--- config.mk ---
export PLATFORM = asap7
export DESIGN_NAME = seg_scan_scheduler
export DESIGN_NICKNAME = d
export VERILOG_FILES = /design/src/rtl/seg_scan_scheduler.sv
export SDC_FILE = /design/constraint.sdc
export NUM_CORES = 1
export LEC_CHECK = 0
export BUFFER_PORTS_ARGS = -buffer_cell BUFx3_ASAP7_75t_R
export CAP_MARGIN = 30
export CORE_ASPECT_RATIO = 0.75
export CORE_MARGIN = 1
export CORE_UTILIZATION = 54
export CORNER = TC
export DETAILED_ROUTE_END_ITERATION = 10
export MAX_ROUTING_LAYER = M5
export PLACE_DENSITY = 0.91
export SETUP_SLACK_MARGIN = 5.0
export SYNTH_ARGS = -nofsm -noshare
export SYNTH_HDL_FRONTEND = slang
export SYNTH_SLANG_ARGS = --single-unit
--- constraint.sdc ---
# times in ps, capacitances in fF
create_clock -name clk -period 355 [get_ports clk]
set_input_delay 53.25 -clock clk [delete_from_list [all_inputs] [get_ports clk]]
set_output_delay 53.25 -clock clk [all_outputs]
set_load 5 [all_outputs]
--- src/rtl/seg_scan_scheduler.sv ---
// Handshake-paced scan scheduler for an 8-digit seven-segment display driven over an HC595 link.
// Each digit is encoded into a 16-bit shift word, sent with a start/busy handshake, then held lit.
module seg_scan_scheduler #(
    parameter int unsigned DIGIT_HOLD   = 50000,
    parameter int unsigned BUSY_TIMEOUT = 1024
) (
    input  logic        clk,
    input  logic        reset_n,
    input  logic        en,
    input  logic [31:0] display_data,
    input  logic        lz_blank,
    input  logic [7:0]  dp_mask,
    input  logic        drv_busy,
    output logic        drv_start,
    output logic [15:0] drv_data,
    output logic [2:0]  digit_idx,
    output logic        frame_done,
    output logic        timeout_err
);

    localparam int unsigned HOLD_W = 24;
    localparam int unsigned TO_W   = (BUSY_TIMEOUT > 1) ? $clog2(BUSY_TIMEOUT) : 1;

    localparam logic [HOLD_W-1:0] HOLD_LAST = HOLD_W'(DIGIT_HOLD - 1);
    localparam logic [TO_W-1:0]   TO_LAST   = TO_W'(BUSY_TIMEOUT - 1);

    localparam logic [2:0] S_IDLE      = 3'd0;
    localparam logic [2:0] S_LOAD      = 3'd1;
    localparam logic [2:0] S_SEND      = 3'd2;
    localparam logic [2:0] S_WAIT_ACK  = 3'd3;
    localparam logic [2:0] S_WAIT_DONE = 3'd4;
    localparam logic [2:0] S_HOLD      = 3'd5;

    logic [2:0]        state,        state_nx;
    logic [31:0]       snapshot,     snapshot_nx;
    logic [HOLD_W-1:0] hold_cnt,     hold_cnt_nx;
    logic [TO_W-1:0]   to_cnt,       to_cnt_nx;
    logic              drv_start_nx;
    logic [15:0]       drv_data_nx;
    logic [2:0]        digit_idx_nx;
    logic              frame_done_nx;
    logic              timeout_err_nx;

    // Hex nibble to active-low gfedcba segment pattern.
    function automatic logic [6:0] hex_seg(input logic [3:0] nib);
        logic [6:0] seg;
        case (nib)
            4'h0: seg = 7'h40;
            4'h1: seg = 7'h79;
            4'h2: seg = 7'h24;
            4'h3: seg = 7'h30;
            4'h4: seg = 7'h19;
            4'h5: seg = 7'h12;
            4'h6: seg = 7'h02;
            4'h7: seg = 7'h78;
            4'h8: seg = 7'h00;
            4'h9: seg = 7'h10;
            4'hA: seg = 7'h08;
            4'hB: seg = 7'h03;
            4'hC: seg = 7'h46;
            4'hD: seg = 7'h21;
            4'hE: seg = 7'h06;
            default: seg = 7'h0E;
        endcase
        return seg;
    endfunction

    // Build {dp_n, seg, sel}; a digit is a leading zero when it and every higher nibble are zero.
    function automatic logic [15:0] encode_digit(
        input logic [31:0] src,
        input logic [2:0]  k,
        input logic        lz,
        input logic [7:0]  dp
    );
        logic [31:0] upper;
        logic        blank;
        logic [6:0]  seg;
        logic [7:0]  sel;
        upper = src >> {k, 2'b00};
        blank = lz && (k != 3'd0) && (upper == 32'd0);
        seg   = blank ? 7'h7F : hex_seg(upper[3:0]);
        sel   = ~(8'b1 << k);
        return {~dp[k], seg, sel};
    endfunction

    // State and registered outputs.
    always_ff @(posedge clk or negedge reset_n) begin
        if (!reset_n) begin
            state       <= S_IDLE;
            snapshot    <= '0;
            hold_cnt    <= '0;
            to_cnt      <= '0;
            drv_start   <= 1'b0;
            drv_data    <= 16'hFFFF;
            digit_idx   <= 3'd0;
            frame_done  <= 1'b0;
            timeout_err <= 1'b0;
        end else begin
            state       <= state_nx;
            snapshot    <= snapshot_nx;
            hold_cnt    <= hold_cnt_nx;
            to_cnt      <= to_cnt_nx;
            drv_start   <= drv_start_nx;
            drv_data    <= drv_data_nx;
            digit_idx   <= digit_idx_nx;
            frame_done  <= frame_done_nx;
            timeout_err <= timeout_err_nx;
        end
    end

    // Next-state and next-output logic.
    always_comb begin
        state_nx       = state;
        snapshot_nx    = snapshot;
        hold_cnt_nx    = hold_cnt;
        to_cnt_nx      = to_cnt;
        drv_start_nx   = 1'b0;
        drv_data_nx    = drv_data;
        digit_idx_nx   = digit_idx;
        frame_done_nx  = 1'b0;
        timeout_err_nx = timeout_err;

        case (state)
            S_IDLE: begin
                if (en) begin
                    state_nx = S_LOAD;
                end
            end

            S_LOAD: begin
                // The snapshot is only refreshed at the start of a frame so a frame never tears.
                if (digit_idx == 3'd0) begin
                    snapshot_nx = display_data;
                end
                drv_data_nx = encode_digit(snapshot_nx, digit_idx, lz_blank, dp_mask);
                state_nx    = S_SEND;
            end

            S_SEND: begin
                if (!drv_busy) begin
                    drv_start_nx = 1'b1;
                    to_cnt_nx    = '0;
                    state_nx     = S_WAIT_ACK;
                end
            end

            S_WAIT_ACK: begin
                if (drv_busy) begin
                    state_nx = S_WAIT_DONE;
                end else if (to_cnt == TO_LAST) begin
                    timeout_err_nx = 1'b1;
                    hold_cnt_nx    = HOLD_LAST;
                    state_nx       = S_HOLD;
                end else begin
                    to_cnt_nx = to_cnt + 1'b1;
                end
            end

            S_WAIT_DONE: begin
                if (!drv_busy) begin
                    hold_cnt_nx = HOLD_LAST;
                    state_nx    = S_HOLD;
                end
            end

            S_HOLD: begin
                if (hold_cnt == '0) begin
                    frame_done_nx = (digit_idx == 3'd7);
                    digit_idx_nx  = digit_idx + 3'd1;
                    state_nx      = en ? S_LOAD : S_IDLE;
                end else begin
                    hold_cnt_nx = hold_cnt - 1'b1;
                end
            end

            default: begin
                state_nx = S_IDLE;
            end
        endcase
    end

endmodule
==> qor.csv, run 1 <==
metric;value;unit
Synth cell types;50;
total power;1.223;mW
CTS sink cnt;87;
dpl hpwl;1.291;mm
# setup viols final;0;
Avg Synthesized Cell Area;0.1370;um2
DR pass1 iterations;4;
Hold Startpoint;display_data[19];
CP arrival;400;ps
worst-skew pair later-pin latency;67;ps
status;completed;
CTS tree;built;
VDD IR max;4.479;mV
via count;6511;
clock buffer depth;2;
total track usage;0.1381;
Synth top area share;0.4068;
#FFs+latches synth;87;
height of the die;12.61;um
WHS Endpoint;snapshot[19];
Root Buffer;BUFx4;
Die Footprint;203.7;um2
port bufs;66;
Die W;16.15;um
Hold WS;4.287;ps
element type at the critical path end;flip-flop;
Worst R2R Start;digit_idx[1];
clock skew;4.794;ps
fin nets;852;
Worst Path Max Fanout;12;
Leak;81.62;nW
global-route wire length before repair;2.848;mm
type of the worst setup path;flip-flop to flip-flop;
# rows;39;
Area growth syn-to-layout;23.58;%
fraction of the cycle the final worst path needs;0.9905;
# H-tree levels;3;
RD Place Congestion;0.6659;
number of global-route vias before repair;5899;
Reg2Reg Depth;9;
Vias/cell;7.316;
num ports;67;
# diodes;0;
P per Cell Area;12210;nW/um2
share of cells above drive strength 1;0.3633;
RSZ-0062 raised after global routing;true;
GRT overflow;0;
synthesized area;81.08;um2
clk slew on worst S/H paths;27;ps
antenna-violating nets left;0;
R2R setup slack;3;ps
actual slew at the worst max-slew pin;135.1;ps
Worst setup SP type;flip-flop;
Num CTS Buffers;9;
Hold Violations, Final;0;
1st-iter DRT viols;219;
detailed-route wire length per cell;2.022;um
commonest non-fill, non-tap cell in the layout;BUFx3;
Worst Hold Class;input port to flip-flop;
Worst slew margin;0.5779;
DRC viols;0;
cell taking the most area after synthesis;DFFASRHQNx1;
Syn Inst Count;592;
Syn. warnings;1;
sequential area share after synthesis;0.4068;
most frequent cells in the layout;118 x BUFx3, 87 x DFFASRHQNx1, 87 x TIEHIx1;
Final Max Tran Viols;0;
Synth area leaders;DFFASRHQNx1 41%, AO21x1 7.4%, NOR2x1 4.5%, OA21x2 4.2%, AOI21x1 3.5%;
Fmax achieved;2844;MHz
Critical Path RT;403;ps
Reg2Reg Capture Point;drv_data[10];
largest net degree at the start of global routing;58;
MaxCap Viol Count;0;
Initial Util;0.5463;
hold depth;2;
total routed wirelength;1.800;mm
fin crit period;351.6;ps
Core ar.;148.4;um2
-- how the worst max path moves through the flow --
| stage | start | end | slack [ps] | cells past startpoint |
|---|---|---|---|---|
| 3_3_place_gp | hold_cnt[3] | hold_cnt[20] | 6 | 7 |
| 2_1_floorplan | digit_idx[1] | drv_data[9] | 5 | 8 |
| 4_1_cts | digit_idx[1] | drv_data[13] | 8 | 9 |
| 3_5_place_dp | hold_cnt[19] | hold_cnt[20] | -3 | 7 |
| 5_1_grt | digit_idx[1] | drv_data[10] | 0.1 | 10 |
| 6_report | digit_idx[1] | drv_data[10] | 3 | 9 |
-- repair_timing --
| action | 4_1_cts | 5_1_grt |
|---|---|---|
| setup buffers | 10 | 5 |
| endpoints found under the hold margin | 2 | 20 |
| pin swaps | 2 | 9 |
| setup endpoints to repair | 10 | 9 |
| hold buffers | 1 | 20 |
| cloned | 2 | 2 |
| resized for setup | 5 | 15 |
-- where the power goes --
group,leakage [nW],internal [mW],switching (mW),total (mW)
Sequential,14.7,0.371,0.0837,0.455
Combinational,64.9,0.279,0.316,0.595
Clock,2.03,0.0728,0.100,0.173
-- worst max-delay path, cell delays in order (launching register included) --
cell and delay, ps:
DFFASRHQNx1 78, BUFx6f 33, INVx5 15, OA211x2 41, AO21x2 33, AOI21x1 32, BUFx6f 27, AND4x1 29
OR3x1 18, OA22x2 22
-- layout make-up --
class / count / area, um2
multi-input cells: 405 / 42.70
repair buffers: 151 / 13.75
tie cells: 87 / 3.805
inverters: 66 / 2.989
clock inverters: 4 / 0.3499
well taps: 78 / 2.274
fillers: 666 / 48.22
clock buffers: 12 / 1.341
flip-flops and latches: 87 / 32.98
-- state kept, by name, indices dropped and copies added, names as in the netlist --
signal,cells
frame_done,1
to_cnt,10
timeout_err,1
drv_start,1
snapshot,28
digit_idx,3
state,3
hold_cnt,24
drv_data,16
-- layer usage --
metal / global-route usage / wire length, um / part of all wire
M4: 0.03093 / 197 / 0.11
M6: - / 0 / 0
M2: 0.2429 / 609 / 0.34
M5: 0.01919 / 37 / 0.021
M7: - / 0 / 0
M3: 0.2229 / 955 / 0.53
-- per-stage QoR --
stage / cell area (um2) / cells / util / setup slack, ps / setup TNS, ps
finish: 100.2 / 890 / 0.6751 / 3.361 / 0
global route: 100.2 / 890 / 0.6751 / 0.1034 / 0
CTS: 97.54 / 863 / 0.6572 / 7.846 / 0
detailed placement: 94.48 / 834 / 0.6366 / -3.408 / -3.408
global placement: 94.48 / 834 / 0.6366 / 6.174 / 0
floorplan: 85.10 / 678 / - / 5.215 / 0
-- cells by family after synthesis --
group | after synthesis | synth area share
and+or+nand+nor | 208 | 0.2462
AOI/OAI and AO/OA | 188 | 0.2573
buffers and inverters | 99 | 0.07175
DFF | 87 | 0.4068
xor gates and xnor gates | 8 | 0.01582
adders and majority gates | 1 | 0.001618
other | 1 | 0.0005395
-- Yosys cell counts (all sizes together) --
cell	count
NOR2	43
NOR3	1
AOI22	2
OA221	1
AO32	5
OA21	33
OAI22	2
INV	66
NAND2	29
OR4	13
AND3	26
AO211	3
XOR2	2
AND4	22
BUF	33
TIEHI	1
XNOR2	6
MAJ	1
AOI221	1
OAI21	14
AO31	2
AOI211	1
AO22	2
AO21	69
NAND3	2
AND2	31
AO222	1
OA31	1
OA22	4
OA211	18
DFFASRHQN	87
AOI21	24
OR3	26
OR2	3
AO221	5
AND5	9
OR5	3
Power figures use the tool's default switching activity.
==> run 2, diff against run 1 <==
Settings changed: CORE_UTILIZATION 54 to 60, PLACE_DENSITY 0.91 to 0.95, SETUP_SLACK_MARGIN 5.0 to 10.0.
Clock period 355 ps to 330 ps, I/O delays scaled along.
==> run 2 against run 1 <==
Effect of this change: the run now ends with negative setup slack unresolved; clock skew increased by 0.89 ps; critical path depth unchanged; sequential cell count unchanged; worst setup slack got worse by 30 ps.
==> qor.csv, run 2 (synthesized netlist as in run 1, its figures left out) <==
metric;value;unit;change
VDD IR max;4.016;mV;-10%
type of the worst setup path;flip-flop to flip-flop;;
Largest regs;snapshot (28), hold_cnt (24), drv_data (16);;
Hold Violations, Final;0;;unchanged
CTS sink cnt;87;;unchanged
# H-tree levels;3;;unchanged
Core ar.;130.2;um2;-12%
Finished Cell Area;106.2;um2;+6.0%
worst-skew pair later-pin latency;67;ps;about the same
global-route wire length before repair;3.128;mm;+9.8%
1st-iter DRT viols;209;;-4.6%
largest net degree at the start of global routing;48;;-17%
Num CTS Buffers;9;;unchanged
Reg2Reg Capture Point;drv_data[8];;
# setup viols final;9;;+9
Leak;94.57;nW;+16%
worst slack at placement;-12.48;ps;-9.073 ps
clock skew;5.679;ps;+0.8854 ps
fin nets;908;;+6.6%
DR pass1 iterations;4;;unchanged
Vias/cell;7.561;;+3.3%
top cell family by delay on the critical path;compound AO/OA/AOI/OAI gates;;
# diodes;0;;unchanged
Die W;15.42;um;-4.5%
layout filler cell count;464;;-30%
commonest non-fill, non-tap cell in the layout;BUFx3;;
P per Cell Area;13140;nW/um2;+7.6%
Worst Path Max Fanout;7;;-5
Final Max Tran Viols;0;;unchanged
DP Area;98.68;um2;+4.4%
Worst Hold Class;input port to flip-flop;;
Critical Path RT;392;ps;-11 ps
fin crit period;357.0;ps;+5.397 ps
CTS tree;built;;
share of cells above drive strength 1;0.4136;;+0.05029
Most Frequent Cell on Critical Path;BUFx6f;;
MaxCap Viol Count;0;;unchanged
Final WS setup;-27.04;ps;-30.40 ps
critical-path cell list;BUFx6f -> BUFx12f -> BUFx6f -> OA211x2 -> OA21x2 -> AOI21x1 -> XNOR2x2 -> AO222x2 -> AO211x2;;
Initial Util;0.6229;;+0.07655
# rows;36;;-7.7%
Final TNS setup;-153.6;ps;-153.6 ps
M3 routed wirelength;1.150;mm;+20%
Largest Register;snapshot;;
total routed wirelength;2.153;mm;+20%
DR WL M4;268;um;+36%
height of the die;12.07;um;-4.3%
Root Buffer;BUFx4;;
port bufs;66;;unchanged
detailed-route wire length per cell;2.290;um;+13%
Slowest Stage Delay on Critical Path;74;ps;-5 ps
num ports;67;;unchanged
number of cells on the critical path;9;;unchanged
fraction of the cycle the final worst path needs;1.082;;+0.09139
RD Place Congestion;0.6718;;+0.89%
dpl hpwl;1.346;mm;+4.3%
DRC viols;0;;unchanged
crit path capture;drv_data[8];;
max reg flops;28;;unchanged
clk slew on worst S/H paths;29;ps;+2 ps
R2R setup slack;-27;ps;-30 ps
status;complete, but fails checks;;
number of global-route vias before repair;6372;;+8.0%
Worst setup SP type;flip-flop;;
RSZ-0062 raised after global routing;true;;
GRT overflow;0;;unchanged
via count;7107;;+9.2%
Worst R2R Start;digit_idx[1];;
WP buf/inv;3;;unchanged
Reg2Reg Depth;9;;unchanged
Area growth syn-to-layout;30.93;%;
element type at the critical path end;flip-flop;;
clock buffer depth;2;;unchanged
launch point of the worst path;digit_idx[1];;
most frequent cells in the layout;159 x BUFx3, 87 x DFFASRHQNx1, 87 x TIEHIx1;;
Fmax achieved;2801;MHz;-1.5%
Final Core Density;0.8155;;+0.1404
actual slew at the worst max-slew pin;193.6;ps;+58.49 ps
total power;1.395;mW;+14%
M2 WL;644;um;+5.7%
antenna-violating nets left;0;;unchanged
Slowest cell on crit path;DFFASRHQNx1;;
failing checks;negative setup slack;;
Die Footprint;186.1;um2;-8.6%
Worst slew margin;0.3951;;-0.1828
CP arrival;419;ps;+19 ps
total track usage;0.1652;;+0.02707
-- run 2: layout make-up --
cell class	count	area, um2	area share
clock buffers	12	1.473	0.01387
clock inverters	4	0.3208	0.003022
inverters	66	2.960	0.02788
multi-input cells	405	43.33	0.4082
flip-flops and latches	87	32.98	0.3107
well taps	72	2.100	0.01978
tie cells	87	3.805	0.03585
repair buffers	207	19.19	0.1807
-- run 2: worst register-to-register path: stages, from the launching register on --
cell         delay [ps]
DFFASRHQNx1          74
BUFx6f               32
BUFx12f              23
BUFx6f               17
OA211x2              31
OA21x2               30
AOI21x1              35
XNOR2x2              47
AO222x2              42
AO211x2              24
-- run 2: report_power, final --
| part | internal (mW) | total, mW | leakage, nW | switching (mW) |
|---|---|---|---|---|
| Sequential | 0.399 | 0.494 | 14.7 | 0.0946 |
| Clock | 0.0874 | 0.200 | 2.22 | 0.113 |
| Combinational | 0.333 | 0.701 | 77.7 | 0.368 |
-- run 2: timing repair --
action / 4_1_cts / 5_1_grt
gates cloned: 2 / 0
hold endpoints to repair: 11 / 21
gates resized for setup: 23 / 12
setup endpoints to repair: 17 / 25
pin swaps: 12 / 23
setup buffers: 16 / 5
hold buffers: 11 / 15
-- run 2: metal layers --
metal | GRT usage | part of all wire | up-vias
M2 | 0.2754 | 0.30 | 3741
M7 | - | 0 | -
M5 | 0.02877 | 0.042 | 0
M4 | 0.02446 | 0.12 | 108
M3 | 0.2839 | 0.53 | 713
M6 | - | 0 | 0
M1 | - | - | 2545
-- run 2: how the worst min path moves through the flow --
stage	start	cells past startpoint	slack, ps	endpoint
floorplan	reset_n	0	23	drv_data[0]
global placement	to_cnt[9]	1	57	to_cnt[9]
detailed placement	to_cnt[9]	1	57	to_cnt[9]
CTS	display_data[20]	2	0.02	snapshot[20]
global route	display_data[10]	2	-1	snapshot[10]
finish	display_data[10]	2	0.3	snapshot[10]
-- run 2: stage by stage --
stage | hold WS [ps] | cells
6_report | 0.2956 | 940
5_1_grt | -1.438 | 940
4_1_cts | 0.01533 | 920
3_5_place_dp | 56.61 | 875
3_3_place_gp | 56.73 | 875
2_1_floorplan | 22.83 | 678
==> run 3, diff against run 2 <==
Settings changed: ABC_AREA from default to 1, CORE_UTILIZATION 60 to 61, GPL_ROUTABILITY_DRIVEN from default to 0.
==> run 3 against run 2 <==
Effect of this change: worst hold slack improved by 3.3 ps; highest routed layer unchanged; critical path depth rose by 2; the run still ends with negative setup slack unresolved; clock skew fell by 0.30 ps; worst setup slack improved by 2.2 ps; first-iteration DRC count fell by 12%; non-clock buffer count rose by 10; cell count rose by 15%; combinational power rose by 15%; total power rose by 9.8%; die area rose by 12%; design area rose by 12%.
==> qor.csv, run 3 <==
metric;value;unit;change
status;complete, but fails checks;;
failing checks;negative setup slack;;
Synth top area share;0.3509;;-0.05590
# setup viols final;17;;+8
#FFs+latches synth;87;;unchanged
Combinational Power Share;0.525;;+0.023
switching part of the total;0.4232;;+0.01113
# diodes;0;;unchanged
element type at the critical path end;flip-flop;;
detailed-route wire length per cell;1.855;um;-19%
1st-iter DRT viols;184;;-12%
Internal Power;0.8838;mW;+7.8%
commonest non-fill, non-tap cell in the layout;BUFx3;;
hold depth;2;;unchanged
fin crit period;354.9;ps;-2.155 ps
clock power share;0.110;;-0.033
Worst R2R Start;digit_idx[0];;
post-synthesis async set-or-reset flop share;1.000;;unchanged
actual slew at the worst max-slew pin;188.6;ps;-4.966 ps
Area growth syn-to-layout;26.62;%;
clock buffer depth;2;;unchanged
most frequent cells in the layout;175 x BUFx3, 92 x NAND2x1, 87 x INVx1, 87 x DFFASRHQNx1, 87 x TIEHIx1;;
Reg power frac;0.364;;+0.010
sequential area share after synthesis;0.3509;;-0.05590
Final Max Tran Viols;0;;unchanged
fin nets;1042;;+15%
worst slack at placement;-30.64;ps;-18.16 ps
DR pass1 iterations;4;;unchanged
Final WS setup;-24.88;ps;+2.155 ps
Worst setup SP type;flip-flop;;
WHS Endpoint;snapshot[8];;
Switch Pwr;0.6484;mW;+13%
Syn Inst Count;714;;+21%
Worst Path Max Fanout;10;;+3
DR WL M4;249;um;-7.1%
Hold Startpoint;display_data[8];;
M3 routed wirelength;961;um;-16%
num ports;67;;unchanged
Num CTS Buffers;9;;unchanged
Avg Synthesized Cell Area;0.1316;um2;-3.9%
R2R setup slack;-25;ps;+2 ps
Initial Util;0.6262;;+0.003292
port bufs;66;;unchanged
Post-Layout Cell Count;1079;;+15%
Hold Violations, Final;0;;unchanged
DP Area;113.1;um2;+15%
top cells by count, synth;95 x NAND2x1, 90 x INVx1, 87 x DFFASRHQNx1, 77 x OAI21x1, 74 x NOR2x1;;
Worst Hold Class;input port to flip-flop;;
Hold WS;3.637;ps;+3.341 ps
Die Footprint;208.2;um2;+12%
Largest Register;snapshot;;
number of global-route vias before repair;6642;;+4.2%
clock skew;5.375;ps;-0.3038 ps
Synth area leaders;DFFASRHQNx1 35%, OAI21x1 9.6%, NAND2x1 8.8%, AOI21x1 7.6%, NOR2x1 6.9%;;
# H-tree levels;3;;unchanged
P per Cell Area;12870;nW/um2;-2.0%
fraction of the cycle the final worst path needs;1.075;;-0.006531
total track usage;0.1549;;-0.01020
Critical Path RT;377;ps;-15 ps
CTS tree;built;;
share of cells above drive strength 1;0.3526;;-0.06095
Syn. warnings;1;;unchanged
Core ar.;150.1;um2;+15%
count leader, synth;NAND2x1;;
Post-synth top flop;DFFASRHQNx1;;
Die W;16.33;um;+5.9%
# rows;39;;+8.3%
synthesized area;94.00;um2;+16%
max reg flops;28;;unchanged
type of the worst setup path;flip-flop to flip-flop;;
Root Buffer;BUFx4;;
largest net degree at the start of global routing;53;;+10%
height of the die;12.75;um;+5.7%
GRT overflow;0;;unchanged
Finished Cell Area;119.0;um2;+12%
M2 WL;748;um;+16%
Reg2Reg Capture Point;drv_data[14];;
cell taking the most area after synthesis;DFFASRHQNx1;;
RSZ-0062 raised after global routing;true;;
total routed wirelength;2.002;mm;-7.0%
Synth cell types;37;;-26%
Largest regs;snapshot (28), hold_cnt (24), drv_data (16);;
DRC viols;0;;unchanged
global-route wire length before repair;3.241;mm;+3.6%
clk slew on worst S/H paths;26;ps;-3 ps
VDD IR max;5.017;mV;+25%
Reg2Reg Depth;11;;+2
dpl hpwl;1.497;mm;+11%
Final Core Density;0.7928;;-0.02269
Worst slew margin;0.4106;;+0.01552
antenna-violating nets left;0;;unchanged
Vias/cell;6.860;;-9.3%
worst-skew pair later-pin latency;67;ps;about the same
CTS sink cnt;87;;unchanged
placed cell count;1021;;+17%
Leak;103.6;nW;+9.5%
Fmax achieved;2818;MHz;+0.61%
MaxCap Viol Count;0;;unchanged
CP arrival;402;ps;-17 ps
via count;7402;;+4.2%
[run 3: cell types whose count changed in the layout (fill, tap and decap cells not counted), sizes merged, moves of 17 or more]
cell,change
AO21,-44
OAI21,+63
OR3,-21
OA211,-17
NAND2,+75
NOR2,+36
AND4,-17
INV,+28
AOI21,+37
[run 3: worst max-delay path, stage by stage (launching register included)]
cell and delay (ps):
DFFASRHQNx1 69, BUFx6f 30, NAND3x2 22, BUFx6f 27, AND2x4 22, OAI21x1 13, NAND2x1 16, NAND2x1 14
OAI21x1 32, AOI21x1 33, OR3x1 38, AOI22x1 15
[run 3: worst max path at each step]
stage,from,endpoint,slack [ps],depth (start not counted)
after floorplan,hold_cnt[0],hold_cnt[5],-28,12
after global placement,digit_idx[0],drv_data[9],-23,12
after detailed placement,digit_idx[0],drv_data[8],-31,12
after CTS,digit_idx[0],drv_data[13],-23,13
after global routing,digit_idx[0],drv_data[9],-39,12
final,digit_idx[0],drv_data[14],-25,11
[run 3: cell families (layout without fill, tap and decap cells)]
kind of cell              Yosys count  after routing  share of synthesized area
AOI/OAI and AO/OA                 221            221                     0.2665
and+or+nand+nor                   267            268                     0.2842
other                               1             87                  0.0004653
DFF                                87             87                     0.3509
xor gates and xnor gates           11             11                    0.01877
buffers and inverters             127            327                    0.07926
[run 3: routing by layer]
| layer | vias up | share of wire | global-route usage |
|---|---|---|---|
| M7 | - | 0 | - |
| M5 | 0 | 0.021 | 0.02408 |
| M2 | 4013 | 0.37 | 0.3054 |
| M6 | 0 | 0 | - |
| M3 | 550 | 0.48 | 0.2263 |
| M4 | 47 | 0.12 | 0.02856 |
| M1 | 2792 | - | - |
[run 3: repair_timing]
action                                  4_1_cts  5_1_grt
gates cloned                                  1        0
pin swaps                                    20       25
resized for setup                            11        9
hold buffers                                  1       19
endpoints found under the setup margin       28       30
setup buffers                                10       12
endpoints found under the hold margin         1       19
[run 3: area by class of cell]
| type | count | area (um2) |
|---|---|---|
| clock buffer | 12 | 1.137 |
| clock inverter | 3 | 0.2479 |
| fill | 607 | 31.10 |
| inverter | 95 | 4.287 |
| multi-input combinational | 500 | 54.34 |
| sequential | 87 | 32.98 |
| tap | 78 | 2.274 |
| tie | 87 | 3.805 |
| timing repair buffer | 217 | 19.95 |
[run 3: power by group through the flow]
stage	sequential (mW)	combinational (mW)	clock, mW
finish	0.558	0.805	0.169
CTS	0.556	0.789	0.170
floorplan	0.567	0.587	0
detailed placement	0.563	0.781	0
global route	0.563	0.842	0.179
global placement	0.561	0.768	0
[run 3: metrics by stage]
step | TNS (ps) | total power [mW]
after global placement | -143.7 | 1.329
final | -203.1 | 1.532
after global routing | -480.1 | 1.584
after floorplan | -521.7 | 1.154
after CTS | -155.2 | 1.515
after detailed placement | -203.3 | 1.344
